### src/rtl/raid_rebuild_ctrl.sv
// ---------------------------------------------------------------------------
// raid_rebuild_ctrl
//
// Purpose:
//    Rebuilds one failed disk of a 3-disk RAID5 array, one row at a time.
//    For each row it reads the two surviving disks, then pulses the recovery
//    writer to rebuild that row onto the failed disk. It then waits for the
//    memory write handshake before moving on to the next row.
//
// Ports:
//    i_clk          system clock, rising edge
//    i_reset        asynchronous, active-high reset
//    i_start        begin a rebuild (only looked at while idle)
//    i_disk_stat    per-disk health, 1 = healthy; exactly one disk may be down
//    i_abort        cancel the run in progress
//    i_rd_valid     read data for the current row is valid
//    i_wr_done      write of the current row has completed
//    o_rd_en        per-disk read enables (the latched surviving-disk mask)
//    o_rd_addr      row address for the reads
//    o_rec_enable   1-cycle pulse: recovery writer captures and writes the row
//    o_last_op      high together with o_rec_enable on the final row
//    o_busy         high whenever a rebuild is in progress
//    o_done         1-cycle pulse when the rebuild completes
//    o_error        sticky error flag, cleared by the next accepted start
//    o_err_code     00 none, 01 bad disk_stat, 10 abort, 11 timeout
//
// Build option:
//    RAID_TIMEOUT_EN  when defined, each read/write wait gives up after
//                     TIMEOUT cycles with err_code 11; otherwise the waits
//                     hold indefinitely.
// ---------------------------------------------------------------------------
module raid_rebuild_ctrl #(
    parameter int ADDR_W   = 8,
    parameter int NUM_ROWS = 4,
    parameter int TIMEOUT  = 16
) (
    input  logic              i_clk,
    input  logic              i_reset,
    input  logic              i_start,
    input  logic [2:0]        i_disk_stat,
    input  logic              i_abort,
    input  logic              i_rd_valid,
    input  logic              i_wr_done,
    output logic [2:0]        o_rd_en,
    output logic [ADDR_W-1:0] o_rd_addr,
    output logic              o_rec_enable,
    output logic              o_last_op,
    output logic              o_busy,
    output logic              o_done,
    output logic              o_error,
    output logic [1:0]        o_err_code
);

    typedef enum logic [2:0] {
        IDLE,
        RD_REQ,
        RD_WAIT,
        WR_ISSUE,
        WR_WAIT,
        DONE
    } stateT;

    localparam logic [ADDR_W-1:0] LAST_ROW = ADDR_W'(NUM_ROWS - 1);

    // A misconfigured instance (row count outside the address range, or a
    // zero timeout) refuses every start instead of running off the end.
    localparam bit CFG_OK = (NUM_ROWS >= 1) && (NUM_ROWS <= (2 ** ADDR_W)) && (TIMEOUT >= 1);

    localparam logic [1:0] ERR_NONE    = 2'b00;
    localparam logic [1:0] ERR_BADSTAT = 2'b01;
    localparam logic [1:0] ERR_ABORT   = 2'b10;
    localparam logic [1:0] ERR_TIMEOUT = 2'b11;

    stateT             r_state;
    logic [2:0]        r_mask;
    logic [ADDR_W-1:0] r_row;

    logic              w_statLegal;
    logic              w_lastRow;
    logic [ADDR_W-1:0] w_nextRow;

    // A start is only accepted when exactly one disk reports failed; the
    // surviving-disk mask is then exactly the pattern to read from.
    assign w_statLegal = CFG_OK && ((i_disk_stat == 3'b011) ||
                                    (i_disk_stat == 3'b101) ||
                                    (i_disk_stat == 3'b110));

    // The row counter stops at the last row instead of wrapping, so the
    // increment is only ever used when we are not on the last row.
    assign w_lastRow = (r_row == LAST_ROW);
    assign w_nextRow = r_row + ADDR_W'(1);

`ifdef RAID_TIMEOUT_EN
    localparam int WAIT_W = $clog2(TIMEOUT + 1);

    logic [WAIT_W-1:0] r_waitCnt;
    logic              w_waitExpired;

    // The counter holds the number of handshake-less cycles already spent
    // in the current wait state, so the TIMEOUT-th such cycle is the one
    // that sees TIMEOUT-1 here; a handshake in that same cycle still wins.
    assign w_waitExpired = (r_waitCnt == WAIT_W'(TIMEOUT - 1));
`endif

    // Main sequencer. State and every output are registered together so
    // each output is a clean function of the state being entered. Pulse
    // outputs default low every cycle and are only raised on the transition
    // into the state that owns them. Abort from any active state wins over
    // whatever handshake arrives in the same cycle.
    always_ff @(posedge i_clk or posedge i_reset) begin
        if (i_reset) begin
            r_state      <= IDLE;
            r_mask       <= '0;
            r_row        <= '0;
            o_rd_en      <= '0;
            o_rd_addr    <= '0;
            o_rec_enable <= 1'b0;
            o_last_op    <= 1'b0;
            o_busy       <= 1'b0;
            o_done       <= 1'b0;
            o_error      <= 1'b0;
            o_err_code   <= ERR_NONE;
`ifdef RAID_TIMEOUT_EN
            r_waitCnt    <= '0;
`endif
        end else begin
            o_rd_en      <= '0;
            o_rec_enable <= 1'b0;
            o_last_op    <= 1'b0;
            o_done       <= 1'b0;

            if ((r_state != IDLE) && i_abort) begin
                r_state    <= IDLE;
                o_busy     <= 1'b0;
                o_error    <= 1'b1;
                o_err_code <= ERR_ABORT;
            end else begin
                case (r_state)
                    IDLE: begin
                        if (i_start) begin
                            if (w_statLegal) begin
                                r_mask     <= i_disk_stat;
                                r_row      <= '0;
                                o_error    <= 1'b0;
                                o_err_code <= ERR_NONE;
                                o_busy     <= 1'b1;
                                o_rd_en    <= i_disk_stat;
                                o_rd_addr  <= '0;
                                r_state    <= RD_REQ;
                            end else begin
                                o_error    <= 1'b1;
                                o_err_code <= ERR_BADSTAT;
                            end
                        end
                    end

                    RD_REQ: begin
`ifdef RAID_TIMEOUT_EN
                        r_waitCnt <= '0;
`endif
                        r_state   <= RD_WAIT;
                    end

                    RD_WAIT: begin
                        if (i_rd_valid) begin
                            o_rec_enable <= 1'b1;
                            o_last_op    <= w_lastRow;
                            r_state      <= WR_ISSUE;
`ifdef RAID_TIMEOUT_EN
                        end else if (w_waitExpired) begin
                            o_busy     <= 1'b0;
                            o_error    <= 1'b1;
                            o_err_code <= ERR_TIMEOUT;
                            r_state    <= IDLE;
                        end else begin
                            r_waitCnt <= r_waitCnt + WAIT_W'(1);
`endif
                        end
                    end

                    WR_ISSUE: begin
`ifdef RAID_TIMEOUT_EN
                        r_waitCnt <= '0;
`endif
                        r_state   <= WR_WAIT;
                    end

                    WR_WAIT: begin
                        if (i_wr_done) begin
                            if (w_lastRow) begin
                                o_done  <= 1'b1;
                                r_state <= DONE;
                            end else begin
                                r_row     <= w_nextRow;
                                o_rd_en   <= r_mask;
                                o_rd_addr <= w_nextRow;
                                r_state   <= RD_REQ;
                            end
`ifdef RAID_TIMEOUT_EN
                        end else if (w_waitExpired) begin
                            o_busy     <= 1'b0;
                            o_error    <= 1'b1;
                            o_err_code <= ERR_TIMEOUT;
                            r_state    <= IDLE;
                        end else begin
                            r_waitCnt <= r_waitCnt + WAIT_W'(1);
`endif
                        end
                    end

                    DONE: begin
                        o_busy  <= 1'b0;
                        r_state <= IDLE;
                    end

                    default: begin
                        o_busy  <= 1'b0;
                        r_state <= IDLE;
                    end
                endcase
            end
        end
    end

endmodule

### config.mk
export PLATFORM = asap7
export DESIGN_NAME = raid_rebuild_ctrl
export DESIGN_NICKNAME = d
export VERILOG_FILES = /design/src/rtl/raid_rebuild_ctrl.sv
export SDC_FILE = /design/constraint.sdc
export NUM_CORES = 1
export LEC_CHECK = 0
export BUFFER_PORTS_ARGS = -buffer_cell BUFx2_ASAP7_75t_R
export CAP_MARGIN = 0
export CORE_ASPECT_RATIO = 1.2
export CORE_MARGIN = 2
export CORE_UTILIZATION = 40
export CORNER = BC
export DETAILED_ROUTE_END_ITERATION = 7
export GPL_TIMING_DRIVEN = 0
export MAX_ROUTING_LAYER = M5
export SYNTH_ARGS = -nofsm -noshare
export SYNTH_HDL_FRONTEND = slang
export SYNTH_SLANG_ARGS = --single-unit
### constraint.sdc
# times in ps, capacitances in fF
create_clock -name i_clk -period 462 [get_ports i_clk]
set_clock_uncertainty 10 [all_clocks]
set_input_delay 69.3 -clock i_clk [delete_from_list [all_inputs] [get_ports i_clk]]
set_output_delay 69.3 -clock i_clk [all_outputs]
set_load 1 [all_outputs]
Yosys cells after proc, flatten, opt, wreduce, memory -nomap -nowiden
Index checks and enable logic that the tools add are counted.

word-level totals
  bits of input ports = 9
  output and inout bits = 18
  flip-flop bits (word level) = 24
  word-level logic and storage cells = 83

cells by class
  multiplexer cells = 40
  reductions and logical operators = 14
  add/subtract/negate cells = 1
  bitwise operators = 1
  eq/ne operators = 17

operators by type and width
  cell                                                   count
  two-way mux 3 bit                                      11
  two-way mux 8 bit                                      4
  two-way mux 1 bit                                      18
  case mux 8 bit (2 select lines)                        1
  case mux 3 bit (5 select lines)                        1
  inequality test 3 bit, second input constant           4
  == test 3 x 2 -> 1 bit, second input constant          3
  == test 3 bit, second input constant                   3
  adder 8 x 1 -> 8 bit, second input constant            1
  == test 8 x 2 -> 1 bit, second input constant          1
  inequality test 2 bit, second input constant           4
  AND reduction 4 bit                                    2
  two-way mux 2 bit                                      3
  case mux 3 bit (2 select lines)                        1
  AND reduction 6 bit                                    1
  nonzero test 2 bit                                     3
  OR reduction 4 bit                                     1
  == test 3 x 1 -> 1 bit, second input constant          1
  logical NOT 3 bit                                      1
  AND reduction 3 bit                                    1
  nonzero test 3 bit                                     1
  logical OR 1 bit                                       2
  inequality test 2 x 1 -> 1 bit, second input constant  1
  case mux 1 bit (2 select lines)                        1
  3 further kinds                                        3

Depth between registers and ports, before layout
Gate-level depths: netlist of the first run.

  depth after elaboration = 7
  mapped depth = 7
  depth with buffers taken out = 5

Worst setup path after synthesis of the first run
No wires, ideal clock.

  kind = input to register
  start = input i_disk_stat[2]
  end = register r_row[1]
  path slack = 246.7 ps
  data arrival time = 189.7 ps
  library setup time = 15.6 ps
  data required time = 436.4 ps
  cell stages on the path = 6
  path through = BUFx2 -> XOR2x2 -> AND3x1 -> OR3x1 -> OA211x2 -> OAI21x1

on the way
  word-level cells in the longest chain between the ends = 5
  elaborated cells between the ends (all ways) = 7
  classes of those cells = eq/ne: 4; reduce/logical: 3

RTL lines
  item                                                     line    RTL
  start: declaration                                       40      input logic [2:0] i_disk_stat,
  == test 3 x 2 -> 1 bit or == test 3 bit (tied branches)  84, 85
  logical OR 1 bit                                         84      assign w_statLegal = CFG_OK && ((i_disk_stat == 3'b011) ||
  logical OR 1 bit *                                       85      (i_disk_stat == 3'b101) ||
  inequality test 2 bit (no source line) *                 --
  AND reduction 6 bit (no source line) *                   --
  end signal: assignment                                   194     r_row <= w_nextRow;
  end: declaration                                         76      logic [ADDR_W-1:0] r_row;

Every way passes the cells marked *; elsewhere a longest branch is shown, timed or not.
A chain may end at the register's enable or synchronous reset.

Worst setup path in the final report of the first run
  start = register r_row[3]
  end = register r_row[7]

on the way
  word-level cells in the longest chain between the ends = 4
  elaborated cells between the ends (all ways) = 7
  classes of those cells = add/sub: 1; eq/ne: 2; mux: 3; reduce/logical: 1

RTL lines
  item                             line  RTL
  adder 8 x 1 -> 8 bit             91    assign w_nextRow = r_row + ADDR_W'(1);
  two-way mux 8 bit                190   if (w_lastRow) begin
  two-way mux 8 bit                189   if (i_wr_done) begin
  case mux 8 bit (2 select lines)  138   case (r_state)

Parallel ways exist; a longest one is shown, timed or not. The select of a mux whose other input is x is not followed.

==> results of run 1 <==
-- cell type report --
cell class                      instances  area share, %
Buffer                                  8           3.65
Clock buffer                            4           1.52
Inverter                               27           4.55
Multi-Input combinational cell         92           37.8
Sequential cell                        24           35.1
Tap cell                               56           6.30
Tie cell                               24           4.05
Timing Repair Buffer                   25           7.03
-- power groups by stage --
stage	Combinational [uW]	Clock (uW)	Sequential (uW)
2_1_floorplan	143	0	99.4
3_3_place_gp	169	0	101
3_5_place_dp	170	0	101
4_1_cts	171	43.4	98.7
5_1_grt	178	46.0	99.6
6_report	169	42.5	98.6
-- registers in the layout, indices dropped and copies added, names as in the netlist --
| signal | cells |
|---|---|
| o_rd_en | 3 |
| o_err_code | 2 |
| r_row | 8 |
| o_busy | 1 |
| o_rec_enable | 1 |
| r_state | 3 |
| o_error | 1 |
| o_last_op | 1 |
| r_mask | 3 |
| o_done | 1 |
-- final timing paths --
path	endpoint	slack [ps]	start	cells after the start
hold / removal	o_err_code[1]	28	o_err_code[1]	1
setup / recovery	r_row[7]	245	r_row[3]	6
hold reg to reg	o_err_code[1]	28	o_err_code[1]	1
min in group asynchronous	r_row[4]	53	i_reset	2
setup reg to reg	r_row[7]	245	r_row[3]	6
max in group asynchronous	r_row[6]	360	i_reset	2
-- cell usage after synthesis (all sizes together), types with 5 or more instances --
master	instances	area, sq um
NOR2	5	0.496
AO21	5	0.437
NAND2	10	0.875
INV	27	1.18
AND3	11	0.977
OA21	8	0.816
AND2	8	0.758
OAI21	7	0.816
DFFASRHQN	24	9.10
BUF	8	0.948
OA211	5	0.583
OR3	9	0.787
-- kinds of logic (layout without fill, tap and decap cells) --
family	after synthesis	after routing	synth area share, %
simple gates	56	56	26.6
buf+inv	35	64	10.1
compound gates	31	31	16.5
flops	24	24	43.2
xor+xnor	3	3	2.28
fa+ha+maj	2	2	1.24
other cells	1	24	0.207
-- per-layer routing --
metal | up-vias | wire length, microns | part of all wire [%] | GRT usage [%]
M1 | 587 | - | - | -
M2 | 799 | 172 | 44 | 9.20
M3 | 53 | 173 | 44 | 6.83
M4 | 16 | 24 | 6.1 | 1.28
M5 | 0 | 21 | 5.4 | 1.50
M6 | 0 | 0 | 0 | -
M7 | - | 0 | 0 | -
-- stage by stage --
stage          setup slack (ps)  instances  total power, uW
5_1_grt                     240        260              323
4_1_cts                     246        260              313
3_5_place_dp                237        256              271
2_1_floorplan               247        175              243
6_report                    245        260              310
3_3_place_gp                238        256              270
==> flow_summary.yaml, run 1 <==
run_status:
  outcome: "complete, no violations"
layout:
  final_net_count: 214
  multiInputGateArea_sq_um: 9.81
  layout_cell_share_with_drive_strength_beyond_1_pct: 32.8
  antenna_diode_instance_count: 0
  mostFrequentLayoutCells: "31 x BUFx2, 27 x INVx1, 24 x DFFASRHQNx1, 24 x TIEHIx1"
  flow.area_growth_from_synthesis_pct: 23.0
  storage_cell_area_sq_um: 9.10
  layout_commonest_cell: "BUFx2"
  fillCellCount: 283
  post-route-util_pct: 52.5
  finish.instance_area_sq_um: 25.9
pwr:
  power.density_nw_per_um2: 12000
  p_leak_uw: 0.0130
  max-vdd-ir-drop_mv: 2.35
  power_frac_clock_pct: 13.7
  power.internal_uw: 192
  p_comb_share_pct: 54.5
  total_switching_power_uw: 118
  power.switching_fraction_pct: 38.1
  seq_power_share_pct: 31.8
floorplan:
  floorplan.die_area_sq_um: 127
  floorplan.die.height_microns: 12.0
  core_region_area_sq_um: 49.4
  die_w_microns: 10.6
  fp-row-count: 28
  num_ports: 27
  initial_utilization_pct: 42.7
clock_network:
  cts_repair_resize_count: 0
  clk_root_buffer_cell: "BUFx2"
  clk-insertion-delay-late_ps: 36
  cts_tree: "built"
  cts-hold-fix-buffers: 0
  cts-buffers-inserted: 3
  h-tree-depth: 1
  clockBufferDepth: 2
  numClockSinks: 24
  post_cts_clock_slew_at_the_launch_and_capture_registers_of_the_worst_setup_and_hold_paths_ps: 30
  postCtsSetupBuffers: 0
synthesis:
  synthArstFlopShare_pct: 100
  synth.lib_cells_used.distinct: 30
  synthesis_stage_register_bit_count: 24
  netlist_area_sq_um: 21.1
  synthesis.instances: 152
  synth.yosys.warnings: 1
  syn_area_per_cell_sq_um: 0.139
  synth-seq-area-share_pct: 43.2
  dominantRegCellSynth: "DFFASRHQNx1"
sta:
  rsz0062_at_grt: "false"
  max_slew.worst_pin.slew_ps: 150
  worst_slew_margin_rel_pct: 53.0
  final_setup_viols: 0
  maxClockFrequency_ghz: 4.62
  setup_tns_ps: 0
  hold-worst-slack_ps: 28.3
  timing_max_transition_violations_final: 0
  timing.final.crit_period_ps: 217
  period_share_pct: 46.9
  hold_violations: 0
drt:
  finalWirelength_microns: 392
  average_vias_per_placed_instance: 5.60
  wire_per_inst_microns: 1.51
  detailedRoute.firstIterationViolations: 21
  count_of_tritonroute_iterations_in_the_first_routing_pass: 3
  detail-route-antenna-nets: 0
  route.detailed.drc: 0
  vias: 1455
global_route:
  grt_overflow: 0
  groute.usage.overall_pct: 5.00
  grt_max_degree: 25
  grt_pass1_vias: 1312
  wire_length_of_the_first_global_routing_pass_microns: 638
critical_path:
  crit_buf_inv: 1
  crit_required_ps: 477
  cp_top_family: "simple AND/OR/NAND/NOR gates"
  timing.critical_path.slowest_stage_cell: "DFFASRHQNx1"
  worst_setup_path_end_kind: "flip-flop"
  worst-setup-path-type: "flip-flop to flip-flop"
  crit_path_max_incr_delay_ps: 56
  cp_cell_sequence: "AND5x2 -> AND3x2 -> OR5x1 -> BUFx6f -> OR4x1 -> OAI21x1"
  type_of_element_launching_the_critical_path: "flip-flop"
  crit_path_max_fo: 8
  arrival_ps: 232
placed_design:
  routabilityCongestion: 0.535
  placed_area_sq_um: 25.5
  buffer_ports.inserted: 25
  dp.final_hpwl_microns: 313
hold_path:
  holdCritPathClass: "flip-flop to flip-flop"
job:
  cap_viol_max_count: 0
(Power assumes the default switching activity.)
==> run 2: changes to the inputs <==
- clock period: 462 -> 210 ps (I/O delays scaled with it)
==> run 2 against run 1 <==
  * Core utilization up 1.5 points
  * Die area stayed put
  * Final cell count rose by 3.5%
  * Via count up 1.7%
  * Global-route usage rose by 0.073 points
  * Register-to-register slack worse by 240 ps
  * Hold slack got worse by 25 ps
  * Non-clock buffer count up 9
  * Fmax grew 6.9%
  * Critical endpoint is now r_row[2]
  * Sequential power rose by 120%
  * Sequential cell count unchanged
  * Critical path depth is the same
  * Largest power group unchanged
==> flow_summary.yaml, run 2 (synthesized netlist as in run 1, its figures left out) <==
run_status:
  outcome: "complete, no violations"
layout:
  post-route-util_pct: 54.0
  fillCellCount: 284
  layout_cell_share_with_drive_strength_beyond_1_pct: 35.7
  finish.instance_area_sq_um: 26.7
  final_net_count: 223
  multiInputGateArea_sq_um: 9.81
  max_ffs_per_register: 8
  max_flop_register: "r_row"
  mostFrequentLayoutCells: "33 x BUFx2, 27 x INVx1, 24 x DFFASRHQNx1, 24 x TIEHIx1"
  stdcell_count: 269
  antenna_diode_instance_count: 0
  flow.area_growth_from_synthesis_pct: 26.6
  layout_commonest_cell: "BUFx2"
  storage_cell_area_sq_um: 9.10
clock_network:
  post_cts_clock_slew_at_the_launch_and_capture_registers_of_the_worst_setup_and_hold_paths_ps: 30
  clk_root_buffer_cell: "BUFx2"
  clockBufferDepth: 2
  numClockSinks: 24
  h-tree-depth: 1
  clk-insertion-delay-late_ps: 36
  cts-buffers-inserted: 3
  cts_repair_resize_count: 0
  cts_tree: "built"
critical_path:
  timing.critical_path.slowest_stage_cell: "DFFASRHQNx1"
  crit_path_max_fo: 8
  arrival_ps: 218
  regToRegStartpoint: "r_row[3]"
  cp_cell_sequence: "AND5x2 -> AND3x2 -> OR5x1 -> BUFx6f -> OR4x1 -> OAI21x1"
  crit_required_ps: 226
  crit_path_max_incr_delay_ps: 54
  type_of_element_launching_the_critical_path: "flip-flop"
  worst-setup-path-type: "flip-flop to flip-flop"
  critPathLaunch: "r_row[3]"
  worst_setup_path_end_kind: "flip-flop"
sta:
  final_setup_viols: 0
  max_slew.worst_pin.slew_ps: 148
  hold_violations: 0
  worst_slew_margin_rel_pct: 53.8
  timing_max_transition_violations_final: 0
  rsz0062_at_grt: "false"
  setup_tns_ps: 0
  period_share_pct: 96.5
  timing.final.crit_period_ps: 203
  maxClockFrequency_ghz: 4.93
floorplan:
  initial_utilization_pct: 42.7
  fp-row-count: 28
  core_region_area_sq_um: 49.4
  floorplan.die.height_microns: 12.0
  num_ports: 27
  die_w_microns: 10.6
  floorplan.die_area_sq_um: 127
drt:
  finalWirelength_microns: 400
  m3_wirelength_microns: 179
  vias: 1480
  detail-route-antenna-nets: 0
  dr_wl_m4_microns: 25
  count_of_tritonroute_iterations_in_the_first_routing_pass: 2
  route.layer.m2.wl_microns: 176
  wire_per_inst_microns: 1.49
  detailedRoute.firstIterationViolations: 14
  average_vias_per_placed_instance: 5.50
  route.detailed.drc: 0
placed_design:
  dp.final_hpwl_microns: 313
  routabilityCongestion: 0.535
  post-place-cells: 256
  buffer_ports.inserted: 25
  placed_area_sq_um: 25.5
global_route:
  wire_length_of_the_first_global_routing_pass_microns: 650
  grt_pass1_vias: 1340
  groute.usage.overall_pct: 5.08
  grt_max_degree: 25
  grt_overflow: 0
pwr:
  power.density_nw_per_um2: 25800
  max-vdd-ir-drop_mv: 5.16
  p_leak_uw: 0.0142
job:
  cap_viol_max_count: 0
hold_path:
  holdCritPathClass: "primary input to flip-flop"
  timing.hold.worst.start: "i_disk_stat[1]"
[run 2: worst max-delay path: cells and delay by family, from the launching register on]
kind,cells,cell delay (ps)
AOI/OAI and AO/OA,1,6
buffers and inverters,1,17
DFF,1,54
and+or+nand+nor,4,102
[run 2: metal layers]
layer / vias up / part of all wire [%] / GRT usage, %
M7: - / 0 / -
M3: 58 / 45 / 7.01
M1: 605 / - / -
M6: 0 / 0 / -
M2: 803 / 44 / 9.32
M5: 0 / 4.8 / 1.50
M4: 14 / 6.3 / 1.25
[run 2: final cells by class]
class                      count  share of cell area [%]
inverter                      27                    4.42
sequential                    24                    34.1
tie                           24                    3.93
clock buffer                   4                    1.47
multi-input combinational     92                    36.8
buffer                         8                    3.55
tap                           56                    6.12
timing repair buffer          34                    9.67
[run 2: per-stage QoR]
stage | setup slack (ps) | hold slack [ps] | total power [uW]
after floorplan | 6.58 | 20.4 | 534
after global placement | -1.82 | 28.3 | 593
after detailed placement | -3.44 | 28.4 | 596
after CTS | 0.515 | 2.54 | 691
after global routing | 1.73 | 1.25 | 718
final | 7.35 | 3.26 | 690
[run 2: final timing paths]
path / end / slack, ps / depth (start not counted)
min: r_mask[1] / 3 / 2
min in group asynchronous: r_row[3] / 16 / 2
max in group asynchronous: r_state[1] / 148 / 2
min reg2reg: o_err_code[1] / 28 / 1
max reg2reg: r_row[2] / 7 / 6
max: r_row[2] / 7 / 6
[run 2: power by group]
part,switching (uW),internal [uW],total (uW),leakage [uW]
registers,27.6,189,216,0.00255
logic,182,198,380,0.0113
clock network,52.5,41.0,93.6,0.000283
[run 2: repair_timing]
action | 4_1_cts | 5_1_grt
pin swaps | 1 | 2
endpoints found under the setup margin | 3 | 2
setup buffers | 4 | 3
hold buffers | 2 | 0
hold endpoints to repair | 2 | 0
cloned | 0 | 0
==> run 3: changes to the inputs <==
==> constraint.sdc (replaced) <==
# times in ps, capacitances in fF
create_clock -name i_clk -period 210 [get_ports i_clk]
set_clock_uncertainty 10 [all_clocks]
set_input_delay 21 -clock i_clk [delete_from_list [all_inputs] [get_ports i_clk]]
set_output_delay 21 -clock i_clk [all_outputs]
set_load 1 [all_outputs]
==> run 3 against run 2 <==
  * Die area unchanged
  * Clock power about the same
  * Setup slack worse by 2.0 ps
  * Register-to-register slack worse by 2 ps
  * Global-route usage about the same
  * Sequential power about the same
  * Via count up 2.7%
  * Routed wire length up 0.25%
  * First-iteration DRC count up 86%
  * Critical path type unchanged
  * Largest cell class unchanged
==> flow_summary.yaml, run 3 (synthesized netlist as in run 1, its figures left out) <==
drt:
  detail-route-antenna-nets: 0
  detailedRoute.firstIterationViolations: 26
  finalWirelength_microns: 401
  average_vias_per_placed_instance: 5.55
  m3_wirelength_microns: 180
  dr_wl_m4_microns: 22
  wire_per_inst_microns: 1.46
  route.detailed.drc: 0
  route.layer.m2.wl_microns: 179
  vias: 1520
  count_of_tritonroute_iterations_in_the_first_routing_pass: 3
sta:
  max_slew.worst_pin.slew_ps: 149
  timing_max_transition_violations_final: 0
  timing.final.crit_period_ps: 205
  hold-worst-slack_ps: 4.26
  setup_tns_ps: 0
  maxClockFrequency_ghz: 4.89
  worst_slew_margin_rel_pct: 53.5
  period_share_pct: 97.4
  setup_ws_ps: 5.37
  hold_violations: 0
  rsz0062_at_grt: "false"
  final_setup_viols: 0
placed_design:
  detailedPlace.worstSlack_ps: -3.44
  dp.final_hpwl_microns: 313
  routabilityCongestion: 0.535
  buffer_ports.inserted: 25
critical_path:
  worst_setup_path_end_kind: "flip-flop"
  crit_required_ps: 226
  worst-setup-path-type: "flip-flop to flip-flop"
  crit_path_max_incr_delay_ps: 52
  timing.critical_path.slowest_stage_cell: "DFFASRHQNx1"
  crit_path_max_fo: 8
  cp_cell_sequence: "AND5x2 -> AND3x2 -> OR5x1 -> BUFx6f -> OR4x1 -> OAI21x1"
  type_of_element_launching_the_critical_path: "flip-flop"
  arrival_ps: 220
layout:
  max_ffs_per_register: 8
  flow.area_growth_from_synthesis_pct: 28.3
  fillCellCount: 287
  antenna_diode_instance_count: 0
  layout_cell_share_with_drive_strength_beyond_1_pct: 37.2
  final_net_count: 228
  storage_cell_area_sq_um: 9.10
  layout_commonest_cell: "BUFx2"
  mostFrequentLayoutCells: "39 x BUFx2, 27 x INVx1, 24 x DFFASRHQNx1, 24 x TIEHIx1"
  max_flop_register: "r_row"
  multiInputGateArea_sq_um: 9.81
  post-route-util_pct: 54.8
hold_path:
  holdCritPathClass: "primary input to flip-flop"
global_route:
  grt_pass1_vias: 1378
  wire_length_of_the_first_global_routing_pass_microns: 654
  grt_max_degree: 25
  groute.usage.overall_pct: 5.09
  grt_overflow: 0
run_status:
  outcome: "complete, no violations"
clock_network:
  clockBufferDepth: 2
  cts_tree: "built"
  clk_root_buffer_cell: "BUFx2"
  post_cts_clock_slew_at_the_launch_and_capture_registers_of_the_worst_setup_and_hold_paths_ps: 30
  clk-insertion-delay-late_ps: 36
  cts-buffers-inserted: 3
  h-tree-depth: 1
  numClockSinks: 24
floorplan:
  floorplan.die_area_sq_um: 127
  floorplan.die.height_microns: 12.0
  num_ports: 27
  fp-row-count: 28
  core_region_area_sq_um: 49.4
  die_w_microns: 10.6
  initial_utilization_pct: 42.7
pwr:
  power.density_nw_per_um2: 25400
  p_leak_uw: 0.0143
  max-vdd-ir-drop_mv: 5.19
job:
  cap_viol_max_count: 0
## run 3: cell type report
type                    count  area share (%)
clock buffers               4            1.46
plain buffers               8            3.50
flip-flops and latches     24            33.6
multi-input cells          92            36.3
tie cells                  24            3.88
repair buffers             39            10.8
inverters                  27            4.37
well taps                  56            6.04
## run 3: repair_timing
item / 4_1_cts / 5_1_grt
hold buffers: 6 / 2
gates resized for setup: 0 / 0
endpoints found under the hold margin: 6 / 3
endpoints found under the setup margin: 3 / 2
pin swaps: 1 / 3
setup buffers: 4 / 2
## run 3: per-stage QoR
stage | std cells | cell area [sq um] | power, uW
floorplan | 175 | 22.1 | 534
global placement | 256 | 25.5 | 593
detailed placement | 256 | 25.5 | 596
CTS | 270 | 26.7 | 693
global route | 274 | 27.0 | 716
finish | 274 | 27.0 | 688
## run 3: worst paths after layout
check	startpoint	endpoint	slack [ps]	depth (start not counted)
min in group asynchronous	i_reset	r_row[3]	4	2
setup reg to reg	r_row[5]	r_row[2]	5	6
max in group asynchronous	i_reset	r_state[1]	157	2
hold / removal	i_disk_stat[1]	r_mask[1]	4	3
setup / recovery	r_row[5]	r_row[2]	5	6
hold reg to reg	o_err_code[1]	o_err_code[1]	28	1
## run 3: layer usage
metal	GRT usage [%]	part of all wire, %	vias up
M7	-	0	-
M2	9.35	45	836
M6	-	0	0
M3	7.18	45	53
M5	1.43	4.7	0
M4	1.12	5.5	16
M1	-	-	615
## run 3: report_power, final
group / internal, uW / switching, uW / total [uW]
logic: 197 / 181 / 377
clock network: 41.0 / 52.7 / 93.8
registers: 189 / 28.1 / 217
## run 3: critical path: cells and delay by family, from the launching register on
family / cells / cell delay (ps)
DFF: 1 / 52
AOI/OAI and AO/OA: 1 / 6
and+or+nand+nor: 4 / 106
buffers and inverters: 1 / 17
